### config.mk
export PLATFORM = ihp-sg13g2
export DESIGN_NAME = serial_subtractor
export DESIGN_NICKNAME = d
export VERILOG_FILES = /design/src/rtl/serial_subtractor_pkg.sv /design/src/rtl/full_sub_bit.sv /design/src/rtl/serial_subtractor.sv
export SDC_FILE = /design/constraint.sdc
export NUM_CORES = 1
export LEC_CHECK = 0
export BUFFER_PORTS_ARGS = -buffer_cell sg13g2_buf_2
export CORE_UTILIZATION = 40
export CTS_CLUSTER_SIZE = 7
export DETAILED_ROUTE_END_ITERATION = 6
export PLACE_DENSITY = 0.73
export SETUP_SLACK_MARGIN = 0.3
export SLEW_MARGIN = 20
export SYNTH_ARGS = -nofsm -noshare
export SYNTH_HDL_FRONTEND = slang
export SYNTH_HIERARCHICAL = 1
export SYNTH_SLANG_ARGS = --single-unit
### constraint.sdc
create_clock -name Clk -period 2.78 [get_ports Clk]
set_clock_uncertainty 0.15 [all_clocks]
set_input_delay 0.278 -clock Clk [delete_from_list [all_inputs] [get_ports Clk]]
set_output_delay 0.278 -clock Clk [all_outputs]
set_load 0.05 [all_outputs]
### src/rtl/serial_subtractor_pkg.sv
// Shared width, index sizing and FSM state encoding for the bit-serial subtractor.
// Imported by every file in the block.
package serial_subtractor_pkg;

    localparam int WIDTH = 4;
    localparam int IDX_W = $clog2(WIDTH);

    typedef enum logic [1:0] {
        IDLE = 2'd0,
        RUN  = 2'd1,
        DONE = 2'd2
    } state_t;

endpackage

### src/rtl/full_sub_bit.sv
// One-bit full subtractor, purely combinational (zero latency).
// Has no flow control; the caller decides when the result is consumed.
module full_sub_bit (
    input  logic a,
    input  logic b,
    input  logic bin,
    output logic d,
    output logic bout
);

    assign d    = a ^ b ^ bin;
    assign bout = (~a & b) | (~(a ^ b) & bin);

endmodule

### src/rtl/serial_subtractor.sv
// Bit-serial A-B, LSB first; Done rises 4 enabled edges after Start is accepted.
// En low freezes everything; Start is only honoured in IDLE or DONE.
module serial_subtractor
    import serial_subtractor_pkg::*;
(
    input  logic             Clk,
    input  logic             Reset,
    input  logic             En,
    input  logic             Start,
    input  logic [WIDTH-1:0] A,
    input  logic [WIDTH-1:0] B,
    output logic [WIDTH-1:0] Diff,
    output logic             Borrow,
    output logic             Busy,
    output logic             Done
);

    state_t             state_q, state_d;
    logic [IDX_W-1:0]   idx_q, idx_d;
    logic               bin_q, bin_d;
    logic [WIDTH-1:0]   a_q, a_d;
    logic [WIDTH-1:0]   b_q, b_d;
    logic [WIDTH-2:0]   sh_q, sh_d;
    logic [WIDTH-1:0]   diff_q, diff_d;
    logic               borrow_q, borrow_d;

    logic               bit_d;
    logic               bout_d;

    full_sub_bit u_full_sub_bit (
        .a    (a_q[idx_q]),
        .b    (b_q[idx_q]),
        .bin  (bin_q),
        .d    (bit_d),
        .bout (bout_d)
    );

    always_comb begin
        state_d  = state_q;
        idx_d    = idx_q;
        bin_d    = bin_q;
        a_d      = a_q;
        b_d      = b_q;
        sh_d     = sh_q;
        diff_d   = diff_q;
        borrow_d = borrow_q;

        if (En) begin
            case (state_q)
                IDLE, DONE: begin
                    if (Start) begin
                        a_d     = A;
                        b_d     = B;
                        idx_d   = '0;
                        bin_d   = 1'b0;
                        state_d = RUN;
                    end else begin
                        state_d = IDLE;
                    end
                end
                RUN: begin
                    // Bits enter at the top so bit 0 ends up at the LSB after the last shift.
                    sh_d  = {bit_d, sh_q[WIDTH-2:1]};
                    bin_d = bout_d;
                    idx_d = idx_q + IDX_W'(1);
                    if (idx_q == IDX_W'(WIDTH - 1)) begin
                        diff_d   = {bit_d, sh_q};
                        borrow_d = bout_d;
                        state_d  = DONE;
                    end
                end
                default: state_d = IDLE;
            endcase
        end
    end

    always_ff @(posedge Clk) begin
        if (Reset) begin
            state_q  <= IDLE;
            idx_q    <= '0;
            bin_q    <= 1'b0;
            a_q      <= '0;
            b_q      <= '0;
            sh_q     <= '0;
            diff_q   <= '0;
            borrow_q <= 1'b0;
        end else begin
            state_q  <= state_d;
            idx_q    <= idx_d;
            bin_q    <= bin_d;
            a_q      <= a_d;
            b_q      <= b_d;
            sh_q     <= sh_d;
            diff_q   <= diff_d;
            borrow_q <= borrow_d;
        end
    end

    assign Diff   = diff_q;
    assign Borrow = borrow_q;
    assign Busy   = (state_q == RUN);
    assign Done   = (state_q == DONE);

endmodule

# [Word-level counts from Yosys, hierarchy flattened]
# Index checks and enable logic that the tools add are counted.
[op_classes] magnitude_cmp=1 shift=0 n_bitwise=7 n_div=0 muxes=11 reduce_logical=8 n_addsub=1 mul=0 eq_ne=5
[op_table] operator="3-bit AND reduction" n=3
[op_table] operator="2-bit one-hot mux with 2 select lines" n=2
[op_table] operator="1-bit binary-select mux with 2-bit select" n=2
[op_table] operator="2-bit == test, second input constant" n=2
[op_table] operator="1-bit 2-to-1 mux" n=4
[op_table] operator="2-bit 2-to-1 mux" n=2
[op_table] operator="2-bit AND reduction" n=2
[op_table] operator="2-bit by 3-bit < comparator with 1-bit output, second input constant" n=1
[op_table] operator="2-bit by 1-bit adder with 2-bit output, second input constant" n=1
[op_table] operator="1-bit AND" n=2
[op_table] operator="2-bit by 1-bit == test with 1-bit output, second input constant" n=1
[op_table] operator="2-bit logical NOT" n=1
[op_table] operator="2-bit by 1-bit inequality test with 1-bit output, second input constant" n=1
[op_table] operator="2-bit inequality test, second input constant" n=1
[op_table] operator="1-bit inverter" n=2
[op_table] operator="1-bit one-hot mux with 2 select lines" n=1
[op_table] operator="2-bit nonzero test" n=1
[op_table] operator="2-bit OR reduction" n=1
[op_table] operator="1-bit XOR" n=2
[op_table] operator="1-bit bitwise OR" n=1
[word_totals] reg_bits=21 output_inout_bits=7 mem_bits_ro=0 ram_bits=0 latch_bits=0 word_cells=41 mem_count=0 inputBits=12

# [Longest topological paths before layout]
# Gate-level depths: netlist of the first run.
[depth] depth_word=7 mapped_depth=7 ltp_nobuf=6

# [Hierarchy]
# The synthesis of the first run kept the hierarchy.
[by_module_without_submodules] mod="serial_subtractor" area_each_um2=1926.9 instances=1 seq_area_each_um2=1028.8 cells_per_inst=98
[by_module_without_submodules] mod="full_sub_bit" area_each_um2=52.6 instances=1 seq_area_each_um2=0.0 cells_per_inst=5

# [Least setup slack after synthesis of the first run]
# OpenSTA, ideal clock, no wires.
[synth_path] path_type="flip-flop to flip-flop" startpoint="register state_q[0]" endpoint="register borrow_q, in the netlist Borrow" slack_ns=1.522 arrival_ns=0.986 required_time_ns=2.508 stages_incl_launch_ff=5 period_less_slack_ns=1.258 path_cell_list="dfrbpq_1 > nor2b_2 > and3_1 > buf_8 > mux2_1"
[synth_between] elab_chain_cells=2
[synth_rtl] item="start: declaration" line="serial_subtractor.sv:18" text="state_t state_q, state_d;"
[synth_rtl] item="start signal: assignment" line="serial_subtractor.sv:88" text="state_q <= state_d;"
[synth_rtl] item="2-bit by 1-bit == test with 1-bit output"
[synth_rtl] item="named net Busy" line="serial_subtractor.sv:14" text="output logic Busy,"
[synth_rtl] item="3-bit AND reduction (no source line)"
[synth_rtl] item="end signal: assignment" line="serial_subtractor.sv:95" text="borrow_q <= borrow_d;"
[synth_rtl] item="end: declaration" line="serial_subtractor.sv:25" text="logic borrow_q, borrow_d;"
# The timed path passes the listed nets, and every way through them passes these cells.
# A chain may end at the register's enable or synchronous reset.

# [Final worst setup path of the first run]
[layout_path] startpoint="register state_q[0]" endpoint="output Busy"
[layout_between] elab_chain_cells=1
[layout_rtl] item="2-bit by 1-bit == test with 1-bit output" line="serial_subtractor.sv:101" text="assign Busy = (state_q == RUN);"
[layout_rtl] item="end: declaration" line="serial_subtractor.sv:14"
# Every way passes these cells.

==> impl_metrics.env, run 1 <==
export IMPL_io_pins=19
export IMPL_dr_total_vias=777
export IMPL_antenna_found_initial=0
export IMPL_r2r_end="Diff[2]$_SDFFE_PP0P_"
export IMPL_insertion_delay_ns=0.19
export IMPL_clock_sinks=21
export IMPL_grt_pass1_vias=824
export IMPL_grt_max_degree=9
export IMPL_synth_comb_area_leader="simple AND/OR/NAND/NOR gates"
export IMPL_rows=18
export IMPL_n_antenna_cell=0
export IMPL_wl_metal3_um=1320
export IMPL_critPathArrivalTime_ns=0.98
export IMPL_start_kind="flip-flop"
export IMPL_synth_compound_area_frac=0.0651
export IMPL_required_ns=2.35
export IMPL_synth_most_common_cell="dfrbpq_1"
export IMPL_crit_fanout=8
export IMPL_yosys_warnings=4
export IMPL_grt_pass1_wl_um=4980
export IMPL_drive_gt1_frac=0.161
export IMPL_overflow=0
export IMPL_firstDrtPassIters=4
export IMPL_h_tree_depth=2
export IMPL_p_total_uw=603
export IMPL_drc_errors=0
export IMPL_die_area_um2=11100
export IMPL_clk_path_buf_depth=2
export IMPL_tapCellCount=0
export IMPL_slew_headroom=0.907
export IMPL_nets=160
export IMPL_synth_area_mux_share=0.158
export IMPL_crit_end="Busy"
export IMPL_maxUsedRoutingLayer="Metal4"
export IMPL_synth_area_per_cell_um2=19.2
export IMPL_fin_area_um2=2350
export IMPL_synth_top_area_frac=0.520
export IMPL_gp_congestion=0.471
export IMPL_yosysSeqAreaShare=0.520
export IMPL_vias_per_cell=5.21
export IMPL_setup_viol=0
export IMPL_cts_resized=0
export IMPL_netlist_instances=103
export IMPL_yosys_area_share_simple=0.191
export IMPL_postRouteAntennaNets=0
export IMPL_timing_final_crit_period_ns=1.41
export IMPL_r2r_cells=4
export IMPL_r2r_start="state_q[0]$_SDFFE_PP0P_"
export IMPL_p_leak_uw=0.161
export IMPL_worstHoldPathType="reg -> reg"
export IMPL_synth_ff_type="dfrbpq_1"
export IMPL_synthTopCellsByArea="dfrbpq_1 52%, mux2_1 12%, nor2b_1 9.2%, mux4_1 3.8%, a21oi_1 3.2%"
export IMPL_cp_startpoint="state_q[0]$_SDFFE_PP0P_"
export IMPL_tritoncts="done"
export IMPL_postCtsHoldBufs=0
export IMPL_path_class="reg -> out"
export IMPL_synth_area_um2=1980
export IMPL_die_h_um=105
export IMPL_grtUsageTotal=0.0427
export IMPL_endpoint_kind="output port"
export IMPL_synth_area_leader_cell="dfrbpq_1"
export IMPL_fin_ws_ns=1.37
export IMPL_placed_area_um2=2260
export IMPL_drt_total_wl_um=3070
export IMPL_synth_common_cells="21 x dfrbpq_1, 20 x nor2b_1, 13 x mux2_1, 7 x a21oi_1, 5 x nand2_1"
export IMPL_port_buffers=18
export IMPL_fmax_ghz=0.710
export IMPL_p_per_area_nw_per_um2=257
export IMPL_finalSetupTns_ns=0
export IMPL_start_util=0.415
export IMPL_drv_slew=0
export IMPL_wl_metal4_um=84
export IMPL_final_hold_violation_count=0
export IMPL_worst_r2r_setup_slack_ns=1.48
export IMPL_die_w_um=105
export IMPL_cts_inserted_buffers=5
export IMPL_clk_pin_slew_ns=0.04
export IMPL_wl_per_cell_um=20.6
export IMPL_max_cap_violations=0
export IMPL_cts_setup_buffers=0
export IMPL_preCtsSetupSlack_ns=1.50
export IMPL_fin_crit_sh=0.507
export IMPL_yosysUniqueCellTypes=22
export IMPL_hpwl_um=2460
export IMPL_synthXorXnorAreaFrac=0.0147
export IMPL_vdd_drop_max_v=0.00186
export IMPL_rsz0062_at_grt="false"
export IMPL_core_area_um2=4770
export IMPL_outcome="complete, no violations"
export IMPL_drtIter0Drc=94
export IMPL_ctsRootBufferMaster="buf_4"
export IMPL_ys_ff_latch=21
export IMPL_metal2_length_um=1660
export IMPL_tightest_slew_ns=0.233
export IMPL_fanout_violations=0
export IMPL_syn2layout_area_growth_pct=18.6
[per-layer routing]
layer / global-route usage / up-vias
Metal3: 0.0622 / 19
Metal2: 0.116 / 319
Metal4: 0 / 0
Metal5: 0 / -
Metal1: - / 439
[report_power, final]
part / internal [µW] / total, µW / switching (µW)
Sequential: 418 / 422 / 4.71
Combinational: 23.5 / 44.0 / 20.4
Clock: 69.4 / 136 / 66.9
Total: 511 / 603 / 92.0
[sequential cells by signal, summed over array words and instances, names as in the netlist]
signal and count:
Borrow 1, Diff 4, a_q 4, b_q 4, bin_q 1, idx_q 2, sh_q 3, state_q 2
[critical path: stages, from the launching register on]
cell	delay [ns]
dfrbpq_1	0.26
nor2b_2	0.19
buf_1	0.16
buf_2	0.18
[cell families (layout without fill, tap and decap cells)]
group / count (synthesis) / count (layout)
and+or+nand+nor: 41 / 41
DFF: 21 / 21
muxes: 15 / 15
AOI/OAI and AO/OA: 13 / 13
buffers and inverters: 10 / 36
xor gates and xnor gates: 2 / 2
other: 1 / 21
[stage by stage]
| step | hold WS, ns | std cells | utilization |
|---|---|---|---|
| after floorplan | 0.126 | 123 | - |
| after global placement | 0.141 | 141 | 0.474 |
| final | 0.147 | 149 | 0.492 |
| after global routing | 0.171 | 149 | 0.492 |
| after CTS | 0.152 | 149 | 0.492 |
| after detailed placement | 0.140 | 141 | 0.474 |
[worst min-delay path by stage]
stage / depth (start not counted) / endpoint / slack [ns] / startpoint
floorplan: 2 / sh_q[0]$_SDFFE_PP0P_ / 0.13 / sh_q[0]$_SDFFE_PP0P_
CTS: 2 / sh_q[0]$_SDFFE_PP0P_ / 0.15 / sh_q[0]$_SDFFE_PP0P_
finish: 2 / sh_q[0]$_SDFFE_PP0P_ / 0.15 / sh_q[0]$_SDFFE_PP0P_
global route: 2 / sh_q[0]$_SDFFE_PP0P_ / 0.17 / sh_q[0]$_SDFFE_PP0P_
detailed placement: 2 / sh_q[0]$_SDFFE_PP0P_ / 0.14 / sh_q[0]$_SDFFE_PP0P_
global placement: 2 / sh_q[0]$_SDFFE_PP0P_ / 0.14 / sh_q[0]$_SDFFE_PP0P_
[placed cells by master, fill, tap and decap left out]
cell type / Yosys / routed
a21oi_1: 7 / 7
a221oi_1: 2 / 2
and2_1: 4 / 4
and3_1: 2 / 2
buf_1: 2 / 7
buf_2: 3 / 18
buf_4: 1 / 5
dfrbpq_1: 21 / 21
inv_1: 3 / 6
mux2_1: 13 / 13
mux4_1: 2 / 2
nand2_1: 5 / 5
nand2b_1: 1 / 1
nand3_1: 4 / 4
nand3b_1: 2 / 2
nor2_1: 2 / 2
nor2b_1: 20 / 20
nor2b_2: 1 / 1
o21ai_1: 4 / 4
tiehi: 1 / 21
xnor2_1: 2 / 2
[final cells by class]
type                    instances  area (µm²)
fillers                       282        2420
flip-flops and latches         21        1030
multi-input cells              71         847
repair buffers                 25         214
tie cells                      21         152
clock buffers                   5        72.6
clock inverters                 3        16.3
inverters                       3        16.3
Note: power is estimated with default switching activity, not from simulation.
==> run 2, diff against run 1 <==
ABC_AREA = 1   (was default)
PLACE_DENSITY = 0.75   (was 0.73)
clock period = 1.2 ns   (was 2.78 ns; I/O delays follow)
==> impl_metrics.env, run 2 <==
export IMPL_drt_total_wl_um=4090
export IMPL_fmax_ghz=0.782
export IMPL_start_util=0.418
export IMPL_port_buffers=18
export IMPL_endpoint_kind="flip-flop"
export IMPL_postRouteAntennaNets=0
export IMPL_p_per_area_nw_per_um2=490
export IMPL_clk_pin_slew_ns=0.05
export IMPL_r2r_start="idx_q[0]$_SDFFE_PP0P_"
export IMPL_wl_per_cell_um=19.3
export IMPL_r2r_end="bin_q$_SDFFE_PP0P_"
export IMPL_p_leak_uw=0.131
export IMPL_hpwl_um=2570
export IMPL_p_total_uw=1490
export IMPL_critPathArrivalTime_ns=1.19
export IMPL_r2r_cells=10
export IMPL_placed_cells=167
export IMPL_tapCellCount=0
export IMPL_rsz0062_at_grt="true"
export IMPL_path_class="reg -> reg"
export IMPL_crit_fanout=7
export IMPL_whs_ns=-0.0486
export IMPL_synth_top_area_frac=0.516
export IMPL_outcome="finished, violations left"
export IMPL_internal_power_uw=1230
export IMPL_tritoncts="done"
export IMPL_yosysSeqAreaShare=0.516
export IMPL_swShare=0.175
export IMPL_vias_per_cell=5.11
export IMPL_fin_ws_ns=-0.0792
export IMPL_synth_area_um2=1990
export IMPL_clock_sinks=21
export IMPL_fanout_violations=0
export IMPL_die_h_um=106
export IMPL_fin_crit_sh=1.07
export IMPL_slowest_stage="dfrbpq_2"
export IMPL_start_kind="flip-flop"
export IMPL_worstPathCellList="nand2_2 -> inv_2 -> a22oi_1 -> o21ai_1 -> buf_1 -> nand2_2 -> nand3_1 -> nand2_2 -> nand4_1 -> a21oi_1"
export IMPL_rows=18
export IMPL_drv_slew=0
export IMPL_placed_area_um2=2280
export IMPL_grtUsageTotal=0.0539
export IMPL_nets=223
export IMPL_power_frac_seq=0.666
export IMPL_ys_ff_latch=21
export IMPL_fin_area_um2=3040
export IMPL_grt_max_degree=9
export IMPL_setup_viol=4
export IMPL_vdd_drop_max_v=0.00459
export IMPL_die_w_um=106
export IMPL_worst_r2r_setup_slack_ns=-0.08
export IMPL_n_antenna_cell=0
export IMPL_final_util=0.637
export IMPL_clk_path_buf_depth=2
export IMPL_max_cap_violations=0
export IMPL_synth_common_cells="21 x dfrbpq_1, 16 x a21oi_1, 16 x inv_1, 15 x o21ai_1, 12 x nor2_1"
export IMPL_insertion_delay_ns=0.19
export IMPL_slowest_delay_ns=0.23
export IMPL_preCtsSetupSlack_ns=-0.0693
export IMPL_postCtsHoldBufs=5
export IMPL_yosys_warnings=4
export IMPL_grt_pass1_vias=1029
export IMPL_synth_area_per_cell_um2=15.8
export IMPL_die_area_um2=11200
export IMPL_ctsRootBufferMaster="buf_4"
export IMPL_h_tree_depth=2
export IMPL_p_clk_frac=0.215
export IMPL_synth_most_common_cell="dfrbpq_1"
export IMPL_netlist_instances=126
export IMPL_dr_total_vias=1083
export IMPL_synth_area_leader_cell="dfrbpq_1"
export IMPL_io_pins=19
export IMPL_min_to="state_q[0]$_SDFFE_PP0P_"
export IMPL_timing_final_crit_period_ns=1.28
export IMPL_antenna_found_initial=0
export IMPL_final_hold_violation_count=3
export IMPL_yosysUniqueCellTypes=20
export IMPL_drive_gt1_frac=0.410
export IMPL_hold_path_cell_count=2
export IMPL_slew_headroom=0.933
export IMPL_drtIter0Drc=86
export IMPL_violations="hold timing, setup timing"
export IMPL_synth_ff_type="dfrbpq_1"
export IMPL_path_common_cell="nand2_2"
export IMPL_firstDrtPassIters=4
export IMPL_switching_power_uw=260
export IMPL_worstHoldStart="Reset"
export IMPL_gp_congestion=0.476
export IMPL_worstHoldPathType="in -> reg"
export IMPL_core_area_um2=4770
export IMPL_cts_inserted_buffers=5
export IMPL_syn2layout_area_growth_pct=52.4
export IMPL_overflow=0
export IMPL_required_ns=1.11
export IMPL_power_frac_comb=0.119
export IMPL_grt_pass1_wl_um=6520
export IMPL_synthTopCellsByArea="dfrbpq_1 52%, a21oi_1 7.3%, o21ai_1 6.8%, nor3_2 6.6%, inv_1 4.4%"
export IMPL_drc_errors=0
export IMPL_tightest_slew_ns=0.169
export IMPL_mostFrequentLayoutCells="22 x buf_2, 22 x buf_1, 21 x tiehi"
export IMPL_final_cells=212
==> run 2: changes by cell type after synthesis, moves of 3 or more <==
cell and change:
nor2_1 +10, inv_1 +13, nor3_2 +8, and2_1 -3, o21ai_1 +11, nand2_2 +4
a21oi_1 +9, inv_2 +4, nor2b_1 -20, mux2_1 -13, nand2_1 +5
==> run 2: cell families (layout without fill, tap and decap cells) <==
kind of cell / count (synthesis) / count (layout) / share of synthesized area
AO/OA/AOI/OAI: 33 / 33 / 0.152
AND/OR/NAND/NOR: 44 / 44 / 0.215
other: 1 / 21 / 0.00364
flip-flops: 21 / 21 / 0.516
buffers and inverters: 27 / 93 / 0.114
==> run 2: worst max path at each step <==
stage                          start             endpoint  slack, ns  cells after the start
2_1_floorplan  idx_q[0]$_SDFFE_PP0P_   bin_q$_SDFFE_PP0P_      0.008                     10
3_3_place_gp   idx_q[1]$_SDFFE_PP0P_   bin_q$_SDFFE_PP0P_       0.02                     10
3_5_place_dp   idx_q[1]$_SDFFE_PP0P_   bin_q$_SDFFE_PP0P_      -0.07                     10
4_1_cts        idx_q[0]$_SDFFE_PP0P_   bin_q$_SDFFE_PP0P_      -0.02                     11
5_1_grt        idx_q[0]$_SDFFE_PP0P_  Borrow$_SDFFE_PP0P_      -0.18                      9
6_report       idx_q[0]$_SDFFE_PP0P_   bin_q$_SDFFE_PP0P_      -0.08                     10
==> run 2: final cells by class <==
cell class                      instances  area [µm²]
Multi-Input combinational cell         77         818
Timing Repair Buffer                   64         807
Sequential cell                        21        1040
Clock inverter                          3        16.3
Fill cell                             247        1730
Inverter                               21         136
Clock buffer                            5        72.6
Tie cell                               21         152
==> run 2: repair_timing <==
item,CTS,global route
pin swaps,14,11
setup endpoints to repair,23,23
setup buffers,18,14
gates resized for setup,42,9
hold endpoints to repair,8,3
==> run 2: power groups by stage <==
stage / clock network (µW) / registers, µW / logic, µW
2_1_floorplan: 0 / 998 / 80.5
3_3_place_gp: 0 / 1000 / 97.5
3_5_place_dp: 0 / 1000 / 103
4_1_cts: 328 / 991 / 162
5_1_grt: 358 / 993 / 196
6_report: 320 / 991 / 177
==> run 2: worst max-delay path: cells and delay by family, from the launching register on <==
kind	cells	cell delay [ns]
compound gates	3	0.30
buf+inv	2	0.13
flops	1	0.23
simple gates	5	0.35
==> run 2: through the flow <==
stage / hold slack (ns) / setup TNS [ns]
floorplan: 0.0875 / 0
global placement: 0.130 / 0
detailed placement: 0.134 / -0.195
CTS: -0.0525 / -0.0276
global route: -0.0493 / -0.638
finish: -0.0486 / -0.214
==> run 2: per-layer routing <==
layer | wire, µm | global-route usage | part of all wire
Metal5 | 0 | 0 | 0
Metal2 | 2230 | 0.149 | 0.55
Metal4 | 267 | 0 | 0.065
Metal3 | 1580 | 0.0762 | 0.39
==> run 3, diff against run 2 <==
CORE_MARGIN = 22   (was default)
PLACE_DENSITY = 0.68   (was 0.75)
==> impl_metrics.env, run 3 (synthesized netlist as in run 2, its figures left out) <==
export IMPL_core_area_um2=4770
export IMPL_cts_inserted_buffers=5
export IMPL_p_per_area_nw_per_um2=479
export IMPL_slew_headroom=0.927
export IMPL_tightest_slew_ns=0.184
export IMPL_drtIter0Drc=68
export IMPL_outcome="finished, violations left"
export IMPL_timing_final_crit_period_ns=1.36
export IMPL_n_antenna_cell=0
export IMPL_grt_max_degree=9
export IMPL_postRouteAntennaNets=0
export IMPL_worstHoldPathType="in -> reg"
export IMPL_path_class="reg -> reg"
export IMPL_drt_total_wl_um=4330
export IMPL_nets=224
export IMPL_setup_viol=4
export IMPL_vdd_drop_max_v=0.00428
export IMPL_hpwl_um=2620
export IMPL_port_buffers=18
export IMPL_fin_ws_ns=-0.162
export IMPL_die_w_um=115
export IMPL_wl_per_cell_um=20.3
export IMPL_wl_metal3_um=1570
export IMPL_start_util=0.418
export IMPL_rsz0062_at_grt="true"
export IMPL_wl_metal4_um=155
export IMPL_tapCellCount=0
export IMPL_worst_r2r_setup_slack_ns=-0.16
export IMPL_min_to="bin_q$_SDFFE_PP0P_"
export IMPL_r2r_end="sh_q[2]$_SDFFE_PP0P_"
export IMPL_drv_slew=0
export IMPL_grtUsageTotal=0.0460
export IMPL_hold_path_cell_count=3
export IMPL_metal2_length_um=2600
export IMPL_die_h_um=115
export IMPL_worstHoldStart="En"
export IMPL_r2r_start="idx_q[0]$_SDFFE_PP0P_"
export IMPL_tritoncts="done"
export IMPL_clk_pin_slew_ns=0.04
export IMPL_fanout_violations=0
export IMPL_seq_area_um2=1040
export IMPL_final_hold_violation_count=0
export IMPL_r2r_cells=12
export IMPL_firstDrtPassIters=4
export IMPL_antenna_found_initial=0
export IMPL_gp_congestion=0.484
export IMPL_overflow=0
export IMPL_endpoint_kind="flip-flop"
export IMPL_violations="setup timing"
export IMPL_dr_total_vias=1111
export IMPL_multi_input_area_um2=822
export IMPL_mostFrequentLayoutCells="21 x tiehi, 20 x buf_2, 17 x dfrbpq_1, 17 x inv_1, 17 x buf_1"
export IMPL_fmax_ghz=0.734
export IMPL_start_kind="flip-flop"
export IMPL_fin_area_um2=3150
export IMPL_rows=18
export IMPL_critPathArrivalTime_ns=1.28
export IMPL_clk_path_buf_depth=2
export IMPL_n_fill_cell=234
export IMPL_fin_crit_sh=1.14
export IMPL_finalSetupTns_ns=-0.492
export IMPL_vias_per_cell=5.22
export IMPL_syn2layout_area_growth_pct=57.9
export IMPL_placed_area_um2=2280
export IMPL_placed_cells=166
export IMPL_grt_pass1_vias=1045
export IMPL_drc_errors=0
export IMPL_clock_sinks=21
export IMPL_p_total_uw=1510
export IMPL_required_ns=1.11
export IMPL_max_cap_violations=0
export IMPL_insertion_delay_ns=0.19
export IMPL_final_common_cell="tiehi"
export IMPL_grt_pass1_wl_um=6300
export IMPL_final_cells=213
export IMPL_ctsRootBufferMaster="buf_4"
export IMPL_h_tree_depth=2
export IMPL_drive_gt1_frac=0.413
export IMPL_maxUsedRoutingLayer="Metal4"
export IMPL_die_area_um2=13100
export IMPL_p_leak_uw=0.127
export IMPL_io_pins=19
export IMPL_crit_fanout=6
## run 3: changes by cell type in the layout (fill, tap and decap cells not counted), sizes merged
cell and change:
dlygate4sd3 +6, buf -5
## run 3: worst max-delay path by stage
stage / from / end / slack [ns] / cells after the start
floorplan: idx_q[0]$_SDFFE_PP0P_ / bin_q$_SDFFE_PP0P_ / 0.008 / 10
CTS: idx_q[0]$_SDFFE_PP0P_ / bin_q$_SDFFE_PP0P_ / -0.05 / 8
global route: idx_q[0]$_SDFFE_PP0P_ / sh_q[2]$_SDFFE_PP0P_ / -0.22 / 12
detailed placement: idx_q[1]$_SDFFE_PP0P_ / bin_q$_SDFFE_PP0P_ / -0.08 / 10
global placement: idx_q[1]$_SDFFE_PP0P_ / bin_q$_SDFFE_PP0P_ / 0.009 / 10
finish: idx_q[0]$_SDFFE_PP0P_ / sh_q[2]$_SDFFE_PP0P_ / -0.16 / 12
## run 3: layout make-up
class | count | share of cell area
clock buffer | 5 | 0.0231
sequential | 21 | 0.329
inverter | 21 | 0.0438
multi-input combinational | 77 | 0.261
tie | 21 | 0.0484
clock inverter | 3 | 0.00519
timing repair buffer | 65 | 0.289
## run 3: where the power goes
part           switching, µW  internal (µW)  total, µW
logic                   93.2           99.4        193
clock network            162            161        323
registers               14.0            979        993
## run 3: repair_timing
action,4_1_cts,5_1_grt
pin swaps,11,20
gates cloned,0,0
hold endpoints to repair,10,0
hold buffers,11,0
endpoints found under the setup margin,23,23
setup buffers,13,15
gates resized for setup,36,27
## run 3: per-stage QoR
stage          hold WS [ns]   util  setup WS, ns
2_1_floorplan        0.0875      -       0.00791
3_3_place_gp          0.131  0.478       0.00895
3_5_place_dp          0.133  0.478       -0.0775
4_1_cts             0.00202  0.598       -0.0460
5_1_grt              0.0333  0.660        -0.219
6_report             0.0384  0.660        -0.162
## run 3: critical path, cell delays in order, from the launching register on
cell and delay, ns:
dfrbpq_2 0.25, nand2_2 0.08, inv_2 0.04, a22oi_1 0.06, o21ai_1 0.05, buf_2 0.12
inv_4 0.03, nand2_2 0.03, nand3_1 0.11, buf_1 0.11, nand2_2 0.05, o21ai_1 0.08
a21oi_1 0.08
## run 3: layer usage
| metal | up-vias | track usage |
|---|---|---|
| Metal1 | 583 | - |
| Metal2 | 496 | 0.132 |
| Metal3 | 32 | 0.0614 |
| Metal4 | 0 | 0 |
| Metal5 | - | 0 |
